==> config.mk <==
export PLATFORM = ihp-sg13g2
export DESIGN_NAME = pipelined_mux_tree
export DESIGN_NICKNAME = d
export VERILOG_FILES = /design/src/rtl/pipelined_mux_tree.sv
export SDC_FILE = /design/constraint.sdc
export NUM_CORES = 1
export LEC_CHECK = 0
export BUFFER_PORTS_ARGS = -buffer_cell sg13g2_buf_2
export CORE_ASPECT_RATIO = 1.1
export CORE_UTILIZATION = 49
export DETAILED_ROUTE_END_ITERATION = 6
export PLACE_DENSITY_LB_ADDON = 0.05
export SLEW_MARGIN = 40
export SYNTH_ARGS = -nofsm -noshare
export SYNTH_HDL_FRONTEND = slang
export SYNTH_SLANG_ARGS = --single-unit
export TNS_END_PERCENT = 30
==> constraint.sdc <==
create_clock -name clk -period 0.9 [get_ports clk]
set_input_delay 0.27 -clock clk [delete_from_list [all_inputs] [get_ports clk]]
set_output_delay 0.27 -clock clk [all_outputs]
set_load 0.02 [all_outputs]
==> src/rtl/pipelined_mux_tree.sv <==
// N:1 mux as a registered binary tree of 2:1 stages; valid and channel tag ride with the data.
// Select comes from the external sel or an internal round-robin scan counter.
module pipelined_mux_tree #(
  parameter int DATA_W = 8,
  parameter int SEL_W  = 2
) (
  input  logic                           clk,
  input  logic                           rst,
  input  logic [(2**SEL_W)*DATA_W-1:0]   in_data,
  input  logic [SEL_W-1:0]               sel,
  input  logic                           mode,
  input  logic                           in_valid,
  input  logic                           stall,
  output logic [DATA_W-1:0]              out_data,
  output logic                           out_valid,
  output logic [SEL_W-1:0]               out_ch
);

  localparam int N_CH = 2**SEL_W;

  logic [SEL_W-1:0]            r_scan;
  logic [SEL_W-1:0]            w_eff_sel;
  logic [(N_CH-1)*DATA_W-1:0]  w_tree;
  logic [SEL_W-1:0]            w_vld;
  logic [SEL_W-1:0]            w_tag [SEL_W];

  assign w_eff_sel = mode ? r_scan : sel;

  always_ff @(posedge clk) begin
    if (rst) begin
      r_scan <= '0;
    end else if (!stall && in_valid && mode) begin
      r_scan <= r_scan + 1'b1;
    end
  end

  // Tree nodes are packed level by level into w_tree: level l starts at node N_CH - 2*(N_CH>>(l+1)).
  for (genvar l = 0; l < SEL_W; l++) begin : g_lvl
    localparam int CNT   = N_CH >> (l + 1);
    localparam int BASE  = N_CH - 2 * CNT;
    localparam int PBASE = N_CH - 4 * CNT;

    logic             r_vld;
    logic [SEL_W-1:0] r_tag;
    logic             w_vld_in;
    logic [SEL_W-1:0] w_tag_in;
    logic             w_sel_bit;

    if (l == 0) begin : g_src
      assign w_vld_in = in_valid;
      assign w_tag_in = w_eff_sel;
    end else begin : g_pipe
      assign w_vld_in = w_vld[l-1];
      assign w_tag_in = w_tag[l-1];
    end

    assign w_sel_bit = w_tag_in[l];

    // Data and tag only load on a valid sample so the outputs hold across bubbles.
    always_ff @(posedge clk) begin
      if (rst) begin
        r_vld <= 1'b0;
        r_tag <= '0;
      end else if (!stall) begin
        r_vld <= w_vld_in;
        if (w_vld_in) begin
          r_tag <= w_tag_in;
        end
      end
    end

    assign w_vld[l] = r_vld;
    assign w_tag[l] = r_tag;

    for (genvar j = 0; j < CNT; j++) begin : g_node
      logic [DATA_W-1:0] r_data;
      logic [DATA_W-1:0] w_a;
      logic [DATA_W-1:0] w_b;

      if (l == 0) begin : g_leaf
        assign w_a = in_data[(2*j)*DATA_W +: DATA_W];
        assign w_b = in_data[(2*j+1)*DATA_W +: DATA_W];
      end else begin : g_inner
        assign w_a = w_tree[(PBASE+2*j)*DATA_W +: DATA_W];
        assign w_b = w_tree[(PBASE+2*j+1)*DATA_W +: DATA_W];
      end

      always_ff @(posedge clk) begin
        if (rst) begin
          r_data <= '0;
        end else if (!stall && w_vld_in) begin
          r_data <= w_sel_bit ? w_b : w_a;
        end
      end

      assign w_tree[(BASE+j)*DATA_W +: DATA_W] = r_data;
    end
  end

  assign out_data  = w_tree[(N_CH-2)*DATA_W +: DATA_W];
  assign out_valid = w_vld[SEL_W-1];
  assign out_ch    = w_tag[SEL_W-1];

endmodule

After elaboration in Yosys (flattened, before gate mapping):

Index checks and enable logic that the tools add are counted.

* bits in registers: 32
* latch bits: 0
* bits in writable memories: 0
* memory bits (read-only): 0
* input bits: 39
* output and inout bits: 11
* logic and storage cells: 20
* memories kept: 0

* $add $sub $neg: 1
* multipliers: 0
* divide/modulo/power cells: 0
* order comparisons: 0
* eq/ne operators: 0
* shift operators: 0
* muxes and demuxes: 4
* bitwise operators: 1
* reduce and logical (&&, ||, !) cells: 6

Operator list (count)
* 2-to-1 mux 8 bit: 3
* AND reduction 2 bit: 2
* logical AND 1 bit: 3
* adder 2 x 1 -> 2 bit (second input constant): 1
* 2-to-1 mux 2 bit: 1
* logical NOT 1 bit: 1
* NOT 1 bit: 1

Logic depth before layout (Yosys ltp):

Gate-level depths: netlist (run 1).

* depth in word-level cells: 3
* gate-level depth with buffers: 5
* gate-level depth less buffers: 3

Worst setup path before layout (run 1):

Ideal clock, no wire load.

* path type: input port to flip-flop
* start: in mode
* end: reg g_lvl[0].g_node[0].r_data[0]
* arrival: 0.786 ns
* data required time: 0.764 ns
* slack: -0.022 ns
* stages: 5
* buffers on the path: 2
* cells stage by stage: mux2_1 > buf_8 > buf_16 > and3_1 > nor4_2

* word-level cells in the longest chain between the ends: 2

RTL lines
* start: declaration: RTL line 11 `input logic mode,`
* 2-to-1 mux 2 bit: RTL line 27 `assign w_eff_sel = mode ? r_scan : sel;`
* 2-to-1 mux 8 bit: RTL line 92 `r_data <= w_sel_bit ? w_b : w_a;`
* end signal: assignment: RTL line 92
* end: declaration: RTL line 76 `logic [DATA_W-1:0] r_data;`

Every way passes these cells.
A chain may end at the register's enable or synchronous reset.

Worst setup path after layout (run 1):

* start: reg r_scan[0]
* end: reg g_lvl[0].g_node[1].r_data[6]

* word-level cells in the longest chain between the ends: 2

RTL lines
* start: declaration: RTL line 21 `logic [SEL_W-1:0] r_scan;`
* start signal: assignment: RTL line 33 `r_scan <= r_scan + 1'b1;`
* 2-to-1 mux 2 bit: RTL line 27
* 2-to-1 mux 8 bit: RTL line 92
* end signal: assignment: RTL line 92
* end: declaration: RTL line 76

Every way passes these cells.

==> summary.md, run 1 <==
| Metric | Value |
|---|---|
| Status | `completed` |
| Critical R2R Capture | `g_lvl[0].g_node[1].r_data[6]` |
| ANT cells | `0` |
| Largest family of logic cells by synthesized area | `simple AND/OR/NAND/NOR gates` |
| Final instance count without filler cells | `294` |
| Hold_sp | `out_ch[1]` |
| Drt first pass iters | `4` |
| Critical path class | `reg2reg` |
| Setup TNS Final | `0 ns` |
| Yosys synthesis warning count | `1` |
| Largest net degree at the start of global routing | `9` |
| Sink Count | `32` |
| Final worst setup slack | `0.0501 ns` |
| DP Worst Slack | `-0.195 ns` |
| Metal4 WL post-DR | `58 um` |
| Maximum fanout along the worst path | `8` |
| Avg WL per Cell | `20.2 um` |
| Reg2Reg Depth | `4` |
| GRT Total Usage | `6.63%` |
| Hold endpoint | `out_ch[1]` |
| Detailed Route Iter0 Violations | `78` |
| Layout area overhead | `29.9%` |
| Mapped Area | `3280 um2` |
| Initial core utilization | `50.8%` |
| TritonCTS buffer count | `9` |
| Setup Fix Bufs, Post-CTS | `0` |
| Vias | `1477` |
| Unrepaired setup endpoints after global routing | `true` |
| Post-CTS Resized | `1` |
| Hold Path Stages | `2` |
| Die area | `13700 um2` |
| Worst EP required | `0.99 ns` |
| Minimum clock period | `0.850 ns` |
| Final setup violation count | `0` |
| FF-to-FF setup slack | `0.05 ns` |
| Final antenna-violating net count | `0` |
| Dpl cell area | `4120 um2` |
| DP HPWL | `4.74 mm` |
| HP Class | `reg2reg` |
| Crit path capture type | `register` |
| Post-route design area | `4260 um2` |
| GR Overflow Total | `0` |
| Share of the synthesized area in the top cell type | `47.8%` |
| Well Taps | `0` |
| Worst clock skew | `0.00308 ns` |
| Fraction of layout cells with a size suffix above 1 | `33.0%` |
| Leading cell type in the layout, fill and taps excluded | `buf_2` |
| Vias in the first global route | `1679` |
| CTS root buf | `buf_4` |
| Max-Slew Margin vs Limit | `93.5%` |
| Yosys cell types | `22` |
| Pins over their fanout limit | `0` |
| Core ar. | `6470 um2` |
| Worst reg2reg path startpoint | `r_scan[0]` |
| TritonCTS clock tree | `done` |
| Wl on Metal2 | `3.20 mm` |
| Placed cell count | `285` |
| Final Hold Fails | `0` |
| Sequential share of the synthesized area | `47.8%` |
| Worst-margin pin slew | `0.162 ns` |
| WP data arrival | `0.94 ns` |
| Max Slew Vio Count | `0` |
| Worst vdd ir | `7.10 mV` |
| Fin Hold WS | `0.297 ns` |
| First-pass GRT wire length | `9.71 mm` |
| Initial antenna violation count | `0` |
| FMAX | `1180 MHz` |
| XOR/XNOR Fraction of Synth Area | `0.442%` |
| IO buf count | `49` |
| Lkg Pwr | `157 nW` |
| Clock transition at the registers of the reported paths | `0.04 ns` |
| Synth area leader | `dfrbpq_1` |
| P per Cell Area | `727 nW/um2` |
| Maximum clock insertion buffer count | `2` |
| Top Layer Used | `Metal4` |
| Post-DR vias/cell | `5.02` |
| Placer Congestion | `0.497` |
| Row cnt | `22` |
| I/O pins | `50` |
| Htree depth | `3` |
| Clock latency at the later pin of the worst-skew pair | `0.22 ns` |
| Simple-gate area share of the yosys netlist | `34.4%` |
| Syn Inst Count | `191` |
| Mux contribution to synthesized area | `5.53%` |
| Most frequent cells in the layout | `buf_2 (59), nor2_1 (37), dfrbpq_1 (32), tiehi (32), nor3_1 (23)` |
| DRC errors left | `0` |
| Final core occ | `65.9%` |
| Compound-Gate Fraction of Synth Area | `1.66%` |
| Area contributors post-synth | `dfrbpq_1 (48%), nor4_2 (8.6%), nor2_1 (8.2%)` |
| Final worst path period share | `94.4%` |
| Total Power | `3.10 mW` |
| Synth Register Bits | `32` |
| Metal3 wire length | `2.69 mm` |
| Die Ht | `121 um` |
| Final net count | `335` |
| Post-Syn Area per Cell | `17.2 um2` |
| Post-Route WL | `5.95 mm` |
| CTS Hold Bufs | `0` |
| Max-Cap Viols | `0` |
| Die Width | `113 um` |
| Setup crit start kind | `register` |
sequential cells by signal, indices dropped and copies added (netlist names):
signal	flops
out_data	8
r_scan	2
out_ch	2
out_valid	1
g_lvl.r_tag	2
g_lvl.g_node.r_data	16
g_lvl.r_vld	1
power by group:
| part | total (mW) | internal [mW] | switching [mW] |
|---|---|---|---|
| Clock | 0.687 | 0.365 | 0.323 |
| Combinational | 0.370 | 0.194 | 0.176 |
| Sequential | 2.04 | 2.01 | 0.0267 |
worst max path at each step:
stage	start	endpoint	depth (start not counted)
after floorplan	mode	g_lvl[0].g_node[1].r_data[3]	5
after global placement	mode	g_lvl[0].g_node[0].r_data[6]	5
after detailed placement	mode	g_lvl[0].g_node[1].r_data[1]	6
after CTS	r_scan[0]	g_lvl[0].g_node[1].r_data[1]	5
after global routing	r_scan[0]	g_lvl[0].g_node[0].r_data[6]	4
final	r_scan[0]	g_lvl[0].g_node[1].r_data[6]	4
metal layers:
layer	vias to the layer above	track usage, %
Metal5	-	0
Metal4	0	0
Metal3	10	11.0
Metal2	623	16.1
Metal1	844	-
critical path: stages, from the launching register on:
cell      delay (ns)
dfrbpq_1        0.18
mux2_2          0.18
buf_2           0.14
and3_1          0.10
nor4_2          0.12
cells by family (layout without fill, tap and decap cells):
| kind of cell | Yosys count | in the layout |
|---|---|---|
| flip-flops | 32 | 32 |
| AND/OR/NAND/NOR | 107 | 107 |
| AO/OA/AOI/OAI | 6 | 6 |
| multiplexers | 10 | 10 |
| XOR/XNOR | 1 | 1 |
| other | 1 | 32 |
| buffers and inverters | 34 | 106 |
final cells by class:
class	instances	area, um2
clock buffer	9	131
sequential	32	1570
tie	32	232
inverter	17	92.5
multi-input combinational	124	1400
fill	352	2200
timing repair buffer	80	838
synthesized netlist by cell type, drive strengths merged:
cell    number
a21oi        5
and3        16
buf         17
dfrbpq      32
inv         17
mux2        10
nand2        6
nand2b       2
nand3b       1
nor2        37
nor2b        2
nor3        26
nor4        16
o21ai        1
or3          1
tiehi        1
xnor2        1
Note: power is estimated with default switching activity, not from simulation.
==> inputs of run 2 (changes only) <==
--- a/config.mk
+++ b/config.mk
@@ -10,6 +10,7 @@
 export CORE_UTILIZATION = 49
 export DETAILED_ROUTE_END_ITERATION = 6
 export PLACE_DENSITY_LB_ADDON = 0.05
+export RECOVER_POWER = 50
 export SLEW_MARGIN = 40
 export SYNTH_ARGS = -nofsm -noshare
 export SYNTH_HDL_FRONTEND = slang
==> run 2 against run 1 <==
Via count fell by 0.68%; cell count did not move; design area fell by 0.30%; utilization fell by 0.20 points; hold slack got worse by 0.0010 ns; critical path type unchanged.
==> summary.md, run 2 (synthesis results as in run 1) <==
| Metric | Value |
|---|---|
| Status | `completed (unchanged)` |
| Final setup violation count | `0 (unchanged)` |
| GRT busiest layer | `Metal2 (unchanged)` |
| Final core occ | `65.7% (was 65.9%)` |
| Max Slew Vio Count | `0 (unchanged)` |
| Metal2 Use GR | `16.1% (unchanged)` |
| Final net count | `335 (unchanged)` |
| Leading cell type in the layout, fill and taps excluded | `buf_2 (unchanged)` |
| CTS root buf | `buf_4 (unchanged)` |
| Max FFs per register | `16 (unchanged)` |
| Worst-margin pin slew | `0.161 ns (was 0.162 ns)` |
| WP buf/inv | `1 (unchanged)` |
| Die Width | `113 um (unchanged)` |
| FF-to-FF setup slack | `0.05 ns (about the same)` |
| Worst vdd ir | `7.10 mV (about the same)` |
| Fraction of layout cells with a size suffix above 1 | `30.6% (was 33.0%)` |
| Worst path max stage delay | `0.18 ns (about the same)` |
| Initial antenna violation count | `0 (unchanged)` |
| Clock latency at the later pin of the worst-skew pair | `0.22 ns (about the same)` |
| Critical R2R Capture | `g_lvl[0].g_node[1].r_data[6] (unchanged)` |
| Die Ht | `121 um (unchanged)` |
| Cell chain of the critical path | `mux2_2 -> buf_2 -> and3_1 -> nor4_2 (unchanged)` |
| Crit path max-delay family | `simple AND/OR/NAND/NOR gates (unchanged)` |
| Dpl cell area | `4120 um2 (unchanged)` |
| Unrepaired setup endpoints after global routing | `true (unchanged)` |
| Final worst setup slack | `0.0535 ns (was 0.0501 ns)` |
| Core ar. | `6470 um2 (unchanged)` |
| TritonCTS buffer count | `9 (unchanged)` |
| CTS Hold Bufs | `0 (unchanged)` |
| Maximum clock insertion buffer count | `2 (unchanged)` |
| Max-Cap Viols | `0 (unchanged)` |
| Reg2Reg Depth | `4 (unchanged)` |
| Drt first pass iters | `4 (unchanged)` |
| DP Worst Slack | `-0.195 ns (unchanged)` |
| Metal3 Resource Use GR | `11.0% (unchanged)` |
| Worst EP required | `0.99 ns (about the same)` |
| Lkg Pwr | `156 nW (was 157 nW)` |
| Max-Slew Margin vs Limit | `93.6% (was 93.5%)` |
| Vias in the first global route | `1679 (unchanged)` |
| CP max stage cell | `dfrbpq_1 (unchanged)` |
| Largest net degree at the start of global routing | `9 (unchanged)` |
| Final worst path period share | `94.1% (was 94.4%)` |
| First-pass GRT wire length | `9.71 mm (unchanged)` |
| Fill cell count | `355 (was 352)` |
| HP Class | `reg2reg (unchanged)` |
| Sink Count | `32 (unchanged)` |
| DP HPWL | `4.74 mm (unchanged)` |
| GR Layer Usage Metal4 | `0% (unchanged)` |
| P per Cell Area | `728 nW/um2 (was 727 nW/um2)` |
| I/O pins | `50 (unchanged)` |
| Crit path capture type | `register (unchanged)` |
| WP data arrival | `0.93 ns (was 0.94 ns)` |
| Clock transition at the registers of the reported paths | `0.04 ns (about the same)` |
| GRT Total Usage | `6.63% (unchanged)` |
| Placer Congestion | `0.497 (unchanged)` |
| Final Hold Fails | `0 (unchanged)` |
| Post-DR vias/cell | `4.99 (was 5.02)` |
| Critical path class | `reg2reg (unchanged)` |
| Detailed Route Iter0 Violations | `76 (was 78)` |
| Initial core utilization | `50.8% (unchanged)` |
| DRC errors left | `0 (unchanged)` |
| ANT cells | `0 (unchanged)` |
| Most frequent cells in the layout | `buf_2 (52), nor2_1 (37), dfrbpq_1 (32), tiehi (32), nor3_1 (23) (was buf_2 (59), nor2_1 (37), dfrbpq_1 (32), tiehi (32), nor3_1 (23))` |
| Avg WL per Cell | `20.2 um (about the same)` |
| Biggest register | `g_lvl.g_node.r_data (unchanged)` |
| Vias | `1467 (was 1477)` |
| Setup crit start kind | `register (unchanged)` |
| TritonCTS clock tree | `done (unchanged)` |
| Setup Fix Bufs, Post-CTS | `0 (unchanged)` |
| Minimum clock period | `0.847 ns (was 0.850 ns)` |
| Row cnt | `22 (unchanged)` |
| Post-Route WL | `5.94 mm (was 5.95 mm)` |
| GR Overflow Total | `0 (unchanged)` |
| Post-CTS Resized | `1 (unchanged)` |
| Cell depth of the worst setup path | `4 (unchanged)` |
| Fin Hold WS | `0.296 ns (was 0.297 ns)` |
| Well Taps | `0 (unchanged)` |
| Setup crit end | `g_lvl[0].g_node[1].r_data[6] (unchanged)` |
| Maximum fanout along the worst path | `8 (unchanged)` |
| Die area | `13700 um2 (unchanged)` |
| Post-route design area | `4250 um2 (was 4260 um2)` |
| IO buf count | `49 (unchanged)` |
| Final antenna-violating net count | `0 (unchanged)` |
| CP startpoint | `r_scan[0] (unchanged)` |
| Worst clock skew | `0.00289 ns (was 0.00308 ns)` |
| Pins over their fanout limit | `0 (unchanged)` |
| Layout area overhead | `29.5% (was 29.9%)` |
| FMAX | `1180 MHz (about the same)` |
| Total Power | `3.10 mW (about the same)` |
| Htree depth | `3 (unchanged)` |
| Worst reg2reg path startpoint | `r_scan[0] (unchanged)` |
## run 2: changes by cell type in the layout (fill, tap and decap cells not counted)
| cell | delta |
|---|---|
| buf_1 | +7 |
| buf_2 | -7 |
## run 2: report_power, final
group	switching (mW)	internal (mW)	total [mW]
Sequential	0.0265	2.01	2.04
Clock	0.323	0.365	0.687
Combinational	0.176	0.191	0.368
Total	0.525	2.57	3.10
## run 2: metal layers
layer | wire length [um] | up-vias
Metal1 | - | 843
Metal2 | 3180 | 614
Metal3 | 2690 | 10
Metal4 | 75 | 0
Metal5 | 0 | -
## run 2: area by class of cell
cell class                      count  area (um2)  share of cell area, %
Tie cell                           32         232                   5.46
Clock buffer                        9         131                   3.07
Multi-Input combinational cell    124        1400                   33.0
Inverter                           17        92.5                   2.18
Timing Repair Buffer               80         826                   19.4
Sequential cell                    32        1570                   36.9
## run 2: stage by stage
stage	std cells	TNS, ns
global placement	285	-2.64
detailed placement	285	-2.93
finish	294	0
CTS	294	0
global route	294	-0.000467
floorplan	222	-0.118
## run 2: worst min path at each step
stage	startpoint	end	slack [ns]	depth (start not counted)
2_1_floorplan	g_lvl[0].r_tag[0]	out_ch[0]	0.27	2
3_3_place_gp	g_lvl[0].r_tag[0]	out_ch[0]	0.28	2
3_5_place_dp	out_ch[0]	out_ch[0]	0.29	2
4_1_cts	in_data[1]	g_lvl[0].g_node[0].r_data[1]	0.29	3
5_1_grt	in_data[7]	g_lvl[0].g_node[0].r_data[7]	0.30	3
6_report	out_ch[1]	out_ch[1]	0.30	2
## run 2: worst reg2reg max path: stages, from the launching register on
cell and delay (ns):
dfrbpq_1 0.18, mux2_2 0.18, buf_2 0.13, and3_1 0.10
nor4_2 0.12
